**config.mk**
```make
export PLATFORM = asap7
export DESIGN_NAME = dcache_controller
export DESIGN_NICKNAME = d
export VERILOG_FILES = /design/src/rtl/dcache_pkg.sv /design/src/rtl/dcache_word_mux.sv /design/src/rtl/dcache_controller.sv
export SDC_FILE = /design/constraint.sdc
export NUM_CORES = 1
export LEC_CHECK = 0
export BUFFER_PORTS_ARGS = -buffer_cell BUFx2_ASAP7_75t_R
export CAP_MARGIN = 20
export CORE_AREA = 0.5 0.5 41.3 41.5
export CORNER = WC
export DETAILED_ROUTE_END_ITERATION = 8
export DIE_AREA = 0 0 41.8 42
export GPL_TIMING_DRIVEN = 0
export PLACE_DENSITY = 0.48
export SYNTH_ARGS = -nofsm -noshare
export SYNTH_HDL_FRONTEND = slang
export SYNTH_SLANG_ARGS = --single-unit
```
**constraint.sdc**
```tcl
# times in ps, capacitances in fF
create_clock -name clk_i -period 3700 [get_ports clk_i]
set_input_delay 740 -clock clk_i [delete_from_list [all_inputs] [get_ports clk_i]]
set_output_delay 740 -clock clk_i [all_outputs]
set_load 0.5 [all_outputs]
```
**src/rtl/dcache_pkg.sv**
```systemverilog
// rtl/dcache_pkg.sv - shared widths, FSM states and line-address helper for the L1 data cache
package dcache_pkg;

    localparam int TAG_W      = 23;
    localparam int IDX_W      = 4;
    localparam int OFF_W      = 5;
    localparam int LINE_W     = 256;
    localparam int WORD_W     = 32;
    localparam int SEL_W      = 3;
    localparam int SRAM_TAG_W = 25;
    localparam int VALID_BIT  = 24;
    localparam int DIRTY_BIT  = 23;

    typedef enum logic [2:0] {
        ST_IDLE,
        ST_MISS,
        ST_WRITEBACK,
        ST_READMISS,
        ST_READMISSOK
    } dcache_state_e;

    function automatic logic [31:0] line_addr(input logic [TAG_W-1:0] tag,
                                              input logic [IDX_W-1:0] idx);
        return {tag, idx, {OFF_W{1'b0}}};
    endfunction

endpackage

```
**src/rtl/dcache_word_mux.sv**
```systemverilog
// rtl/dcache_word_mux.sv - extract one 32-bit word from a cache line and merge one back in
module dcache_word_mux
    import dcache_pkg::*;
(
    input  logic [LINE_W-1:0] line,
    input  logic [SEL_W-1:0]  sel,
    input  logic [WORD_W-1:0] wr_word,
    output logic [WORD_W-1:0] rd_word,
    output logic [LINE_W-1:0] merged_line
);

    always_comb begin
        rd_word                          = line[WORD_W*sel +: WORD_W];
        merged_line                      = line;
        merged_line[WORD_W*sel +: WORD_W] = wr_word;
    end

endmodule

```
**src/rtl/dcache_controller.sv**
```systemverilog
// rtl/dcache_controller.sv - L1 data cache control: zero-stall hits, write-back/refill on miss
// The held CPU request is replayed as a hit once the refilled line is in the SRAM.
module dcache_controller
    import dcache_pkg::*;
(
    input  logic                  clk_i,
    input  logic                  rst_i,
    input  logic [31:0]           cpu_addr_i,
    input  logic [WORD_W-1:0]     cpu_data_i,
    input  logic                  cpu_MemRead_i,
    input  logic                  cpu_MemWrite_i,
    output logic [WORD_W-1:0]     cpu_data_o,
    output logic                  cpu_stall_o,
    output logic [IDX_W-1:0]      sram_addr_o,
    output logic [SRAM_TAG_W-1:0] sram_tag_o,
    output logic [LINE_W-1:0]     sram_data_o,
    output logic                  sram_enable_o,
    output logic                  sram_write_o,
    input  logic [SRAM_TAG_W-1:0] sram_tag_i,
    input  logic [LINE_W-1:0]     sram_data_i,
    input  logic                  sram_hit_i,
    output logic [31:0]           mem_addr_o,
    output logic [LINE_W-1:0]     mem_data_o,
    output logic                  mem_enable_o,
    output logic                  mem_write_o,
    input  logic [LINE_W-1:0]     mem_data_i,
    input  logic                  mem_ack_i
);

    dcache_state_e     state, state_next;
    logic [TAG_W-1:0]  victim_tag;
    logic [LINE_W-1:0] victim_data;
    logic [LINE_W-1:0] merged_line;

    logic              req;
    logic [TAG_W-1:0]  cpu_tag;
    logic [IDX_W-1:0]  cpu_idx;
    logic [1:0]        unused_byte_off;

    assign req             = cpu_MemRead_i | cpu_MemWrite_i;
    assign cpu_tag         = cpu_addr_i[31:9];
    assign cpu_idx         = cpu_addr_i[8:5];
    assign unused_byte_off = cpu_addr_i[1:0];
    assign sram_enable_o   = req;
    assign sram_addr_o     = cpu_idx;

    dcache_word_mux u_word_mux (
        .line        (sram_data_i),
        .sel         (cpu_addr_i[4:2]),
        .wr_word     (cpu_data_i),
        .rd_word     (cpu_data_o),
        .merged_line (merged_line)
    );

    always_ff @(posedge clk_i or posedge rst_i) begin
        if (rst_i) begin
            state       <= ST_IDLE;
            victim_tag  <= '0;
            victim_data <= '0;
        end else begin
            state <= state_next;
            if (state == ST_MISS) begin
                victim_tag  <= sram_tag_i[TAG_W-1:0];
                victim_data <= sram_data_i;
            end
        end
    end

    always_comb begin
        state_next   = state;
        cpu_stall_o  = 1'b0;
        sram_write_o = 1'b0;
        sram_tag_o   = {1'b0, 1'b0, cpu_tag};
        sram_data_o  = merged_line;
        mem_enable_o = 1'b0;
        mem_write_o  = 1'b0;
        mem_addr_o   = line_addr(cpu_tag, cpu_idx);
        mem_data_o   = victim_data;

        unique case (state)
            ST_IDLE: begin
                if (req) begin
                    if (sram_hit_i) begin
                        if (cpu_MemWrite_i) begin
                            sram_write_o = 1'b1;
                            sram_tag_o   = {1'b1, 1'b1, cpu_tag};
                        end
                    end else begin
                        cpu_stall_o = 1'b1;
                        state_next  = ST_MISS;
                    end
                end
            end
            ST_MISS: begin
                // SRAM is presenting the LRU victim this cycle; decide from it directly.
                cpu_stall_o = 1'b1;
                if (sram_tag_i[VALID_BIT] && sram_tag_i[DIRTY_BIT]) begin
                    state_next = ST_WRITEBACK;
                end else begin
                    state_next = ST_READMISS;
                end
            end
            ST_WRITEBACK: begin
                cpu_stall_o  = 1'b1;
                mem_enable_o = 1'b1;
                mem_write_o  = 1'b1;
                mem_addr_o   = line_addr(victim_tag, cpu_idx);
                if (mem_ack_i) begin
                    state_next = ST_READMISS;
                end
            end
            ST_READMISS: begin
                cpu_stall_o  = 1'b1;
                mem_enable_o = 1'b1;
                if (mem_ack_i) begin
                    sram_write_o = 1'b1;
                    sram_data_o  = mem_data_i;
                    sram_tag_o   = {1'b1, 1'b0, cpu_tag};
                    state_next   = ST_READMISSOK;
                end
            end
            ST_READMISSOK: begin
                cpu_stall_o = 1'b1;
                state_next  = ST_IDLE;
            end
            default: begin
                state_next = ST_IDLE;
            end
        endcase
    end

endmodule

```
# Yosys cells after proc, flatten, opt, wreduce, memory -nomap -nowiden
# Index checks and enable logic that the tools add are counted.
[classes]
eq_ne = 8
shifts = 3
addsub = 1
n_bitwise = 1
reduce_logical = 5
mux = 25
[op_table]
columns = ["operator", "count"]
rows = [
  ["$mux 256", 2],
  ["$bwmux 256", 1],
  ["$shift 32x34->256 const A", 1],
  ["$shiftx 256x9->32", 1],
  ["$shiftx 32x34->256", 1],
  ["$mux 25", 4],
  ["$pmux 25 s2", 1],
  ["$neg 8->34", 1],
  ["$mux 32", 1],
  ["$mux 3", 4],
  ["$pmux 3 s4", 1],
  ["$mux 1", 9],
  ["$ne 2x2->1 const B", 4],
  ["$eq 3x2->1 const B", 2],
  ["$pmux 1 s2", 2],
  ["$reduce_and 4->1", 1],
  ["$reduce_or 4->1", 1],
  ["$eq 3x1->1 const B", 1],
  ["$eq 3x3->1 const B", 1],
  ["$logic_not 3->1", 1],
  ["$reduce_or 2->1", 1],
  ["$logic_and 1x1->1", 1],
  ["$or 1x1->1", 1],
]
[word_totals]
out_inout_bits = 610
elab_cells = 46
in_bits = 607
ff_bits = 282

# Depth between registers and ports, before layout
[logic_depth]
depth_word = 5
depth_mapped = 7
ltp_nobuf = 5

# Modules after synthesis
# A second synthesis with hierarchy kept.
[unflattened]
hier_cells = 2903
hier_area_um2 = 342.440
[by_module_without_submodules]
columns = ["mod", "seq_area_each_um2", "n_inst", "cells_per_inst", "area_per_inst_um2"]
rows = [
  ["dcache_controller", 106.901, 1, 1984, 255.340],
  ["dcache_word_mux", 0.000, 1, 919, 87.101],
]

# Worst setup path after synthesis
# OpenSTA, ideal clock, no wires.
[synth_path]
kind = "input to output"
start = "input port mem_ack_i"
end = "output port sram_data_o[160]"
stages = 7
path_slack_ps = 1963.0
t_arrival_ps = 997.0
n_path_buf = 2
path_cell_list = "INVx1 OR4x1 INVx3 BUFx3 BUFx3 AO21x1 OA22x2"
[synth_via]
elab_chain_cells = 2
[synth_lines]
columns = ["element", "line_no", "text"]
rows = [
  ["from (decl)", "dcache_controller.sv:27", "input logic mem_ack_i"],
  ["$mux 256", "dcache_controller.sv:115", "if (mem_ack_i) begin"],
  ["$mux 256", "dcache_controller.sv:80", "unique case (state)"],
  ["to (decl)", "dcache_controller.sv:16", "output logic [LINE_W-1:0] sram_data_o,"],
]
# No other way between the ends.

# Final worst setup path
[layout_path]
start = "input port cpu_addr_i[3]"
end = "output port sram_data_o[159]"
[layout_via]
elab_chain_cells = 5
elab_cells_between_ends = 6
classes_between = "add/sub (1); shift (2); mux (3)"
[layout_lines]
columns = ["element", "line_no", "text"]
rows = [
  ["from (decl)", "dcache_controller.sv:8", "input logic [31:0] cpu_addr_i,"],
  ["$neg 8->34 (*)", "dcache_word_mux.sv:15", "merged_line[WORD_W*sel +: WORD_W] = wr_word;"],
  ["$shiftx 32x34->256 / $shift 32x34->256 (equally long branches)", "dcache_word_mux.sv:15", ""],
  ["$bwmux 256 (*)", "dcache_word_mux.sv:15", ""],
  ["$mux 256", "dcache_controller.sv:115", ""],
  ["$mux 256 (*)", "dcache_controller.sv:80", ""],
]
# Mark *: on every way between the ends. The rest lies on a longest branch, timed or not.

==> qor.txt <==
setup tns final -> 0 ps
Initial Util -> 0.187
IO Pins -> 1,217
Pwr per Cell Area -> 1270 mW/mm^2
Synthesis Warnings -> 1
Worst setup EP type -> output pin
Worst slew margin -> 0.475
CTS Buf Count -> 20
Top cell by count, worst path -> BUFx2
Sequential Power Share -> 0.287
Psw -> 209 uW
vias per cell -> 8.11
Logic pwr share -> 0.594
mean post-synth cell area -> 0.125 um^2
clk sinks -> 282
Max FO, Critical Path -> 10
clk_skew -> 17.5 ps
Slew Viols, Final -> 0
maximum vdd drop -> 300 uV
first-pass GRT wire length -> 27,800 um
Wirelength per Cell -> 5.10 um
# Post-CTS Setup Buffers -> 0
M3 Wirelength -> 10,000 um
async set or reset register ratio after synthesis -> 1.00
# DRC -> 0
n_diodes -> 0
CP Class -> primary input to output pin
slew of the pin with the lowest slew margin -> 168 ps
share of cells above drive strength 1 -> 0.595
Row Count -> 151
largest net degree at the start of global routing -> 37
worst r2r dst -> mem_data_o[133]
H-tree levels -> 1
area share of the largest cell type after synthesis -> 0.345
crit path cell chain -> BUFx2, BUFx3, NOR2x1, NAND2x1, BUFx2, AO221x1, OA21x2, BUFx2
Worst-path clk slew -> 22 ps
max_cap viols -> 0
Critical Path Start Type -> primary input
nets -> 4,613
routed wl M4 -> 3000 um
leak pwr -> 4.43 uW
CP startpoint -> cpu_addr_i[3]
Worst path max stage delay -> 93 ps
Period minus WS final -> 1961 ps
Worst EP arrival -> 1221 ps
vias in the first global route -> 30,170
die area -> 0.00176 mm^2
Resized Gates After CTS -> 0
Seq/Total Area, Yosys -> 0.345
type of the worst min-delay path -> register to register
# setup viols final -> 0
RSZ-0062 raised after global routing -> no
Root Driver -> BUFx8
switch share -> 0.382
Detailed Routing Iterations Pass 1 -> 4
CORE AREA -> 0.00166 mm^2
Main synth FF type -> DFFASRHQNx1
CTS tree -> built
chip width -> 41.8 um
CP top delay family -> buffers and inverters
Pint -> 334 uW
status -> complete, no violations
clk buf depth -> 3
wl on M2 -> 7830 um
Yosys cell types -> 26
final WL -> 22,400 um
grt ovf -> 0
routed vias -> 35,646
flop-to-flop setup slack -> 3134 ps
Hold Violations, Final -> 0
Crit-path slowest cell -> NAND2x1
WP data required -> 2960 ps
initial DRC count -> 783
WP buf/inv -> 4
Port Buf Inserts -> 1,204
Mapped Cells -> 2,487
synth top area cells -> DFFASRHQNx1 (35%), OA21x2 (13%), OA22x2 (9.0%)
Area Growth Syn to Fin -> 39.5%
Post-DRT Antenna Nets -> 0
Critical Path Sink -> sram_data_o[159]
Total GRT Usage -> 0.146
Crit path depth -> 8
Worst Reg-to-Reg Cells -> 6
clock group share of total power -> 0.118
period utilization -> 0.530
DPL Wire Length -> 19,100 um
later-pin clock latency in the skew report -> 142 ps
most numerous cell in the Yosys netlist -> OA21x2
R2R Path Start -> state[1]
cts hold-fix bufs -> 0
highest routed metal layer -> M6
gpl congestion -> 0.641
Die Height -> 42 um
area leader, netlist -> DFFASRHQNx1
Fmax -> 0.510 GHz
top cells by count, synth -> OA21x2 (407), NAND2x1 (283), DFFASRHQNx1 (282), AO21x1 (280), INVx1 (265)
synthesized cell area -> 310 um^2
synthesis-stage register bit count -> 282
Pwr Total -> 547 uW
==> registers in the layout, indices dropped and copies added (netlist names) <==
register and count:
mem_data_o 256, victim_tag 23, state 3
==> layer usage <==
metal / vias up / global-route usage
M1: 11290 / -
M2: 19918 / 0.302
M3: 3521 / 0.283
M4: 909 / 0.0752
M5: 8 / 0.0585
M6: 0 / 0
M7: - / 0
==> power groups by stage <==
stage	clock (uW)	sequential [uW]	combinational [uW]
floorplan	0	155	195
global placement	0	161	326
detailed placement	0	158	327
CTS	65.2	157	328
global route	67.6	159	341
finish	64.8	157	325
==> tightest hold or removal path, stage by stage (launching register included) <==
cell         delay, ps
DFFASRHQNx1         86
NAND2x1             16
OA21x2              24
==> worst min-delay path by stage <==
| stage | start | endpoint | slack (ps) | cells after the start |
|---|---|---|---|---|
| after global routing | mem_data_o[167] | mem_data_o[167] | 105 | 2 |
| after detailed placement | mem_data_o[7] | mem_data_o[7] | 102 | 2 |
| final | mem_data_o[234] | mem_data_o[234] | 103 | 2 |
| after global placement | mem_data_o[187] | mem_data_o[187] | 102 | 2 |
| after CTS | mem_data_o[8] | mem_data_o[8] | 103 | 2 |
| after floorplan | mem_data_o[0] | mem_data_o[0] | 100 | 2 |
==> cell usage in the layout (no fill, tap or decap) <==
master and count:
OA21x2 407, BUFx6f 2, DFFASRHQNx1 282, OR3x1 71, AOI21x1 1, AND2x2 230, AO221x1 64, INVx2 1
AO21x1 280, BUFx16f 26, AND5x1 1, NOR2x1 25, AND4x1 32, OR4x1 34, AND3x1 4, BUFx2 1420
OA211x2 2, TIELOx1 5, NAND2x1 283, BUFx8 7, OA222x2 32, INVx4 2, CKINVDCx6p67 1, OR2x2 3
TIEHIx1 282, BUFx10 3, BUFx3 58, OA22x2 192, INVx1 264, INVx3 5, AO32x1 1
==> per-stage QoR <==
step	instance area, um^2	setup WS (ps)	util	hold slack, ps	instances
3_3_place_gp	421	912	0.254	102	4354
4_1_cts	432	1733	0.260	103	4398
5_1_grt	432	1721	0.260	105	4398
2_1_floorplan	322	1587	-	100	2772
6_report	432	1739	0.260	103	4398
3_5_place_dp	424	1734	0.255	102	4362
==> layout make-up <==
class,instances,area (um^2)
tie,287,12.6
multi-input combinational,1662,170
fill,8261,1230
sequential,282,107
buffer,274,21.0
inverter,267,11.8
tap,378,11.0
timing repair buffer,1212,90.3
clock inverter,6,0.729
clock buffer,30,7.76
==> cell families after synthesis <==
| family | share of synthesized area |
|---|---|
| AO/OA/AOI/OAI | 0.353 |
| buffers and inverters | 0.106 |
| flip-flops | 0.345 |
| other | 0.000282 |
| AND/OR/NAND/NOR | 0.196 |
Note: power is estimated with default switching activity, not from simulation.
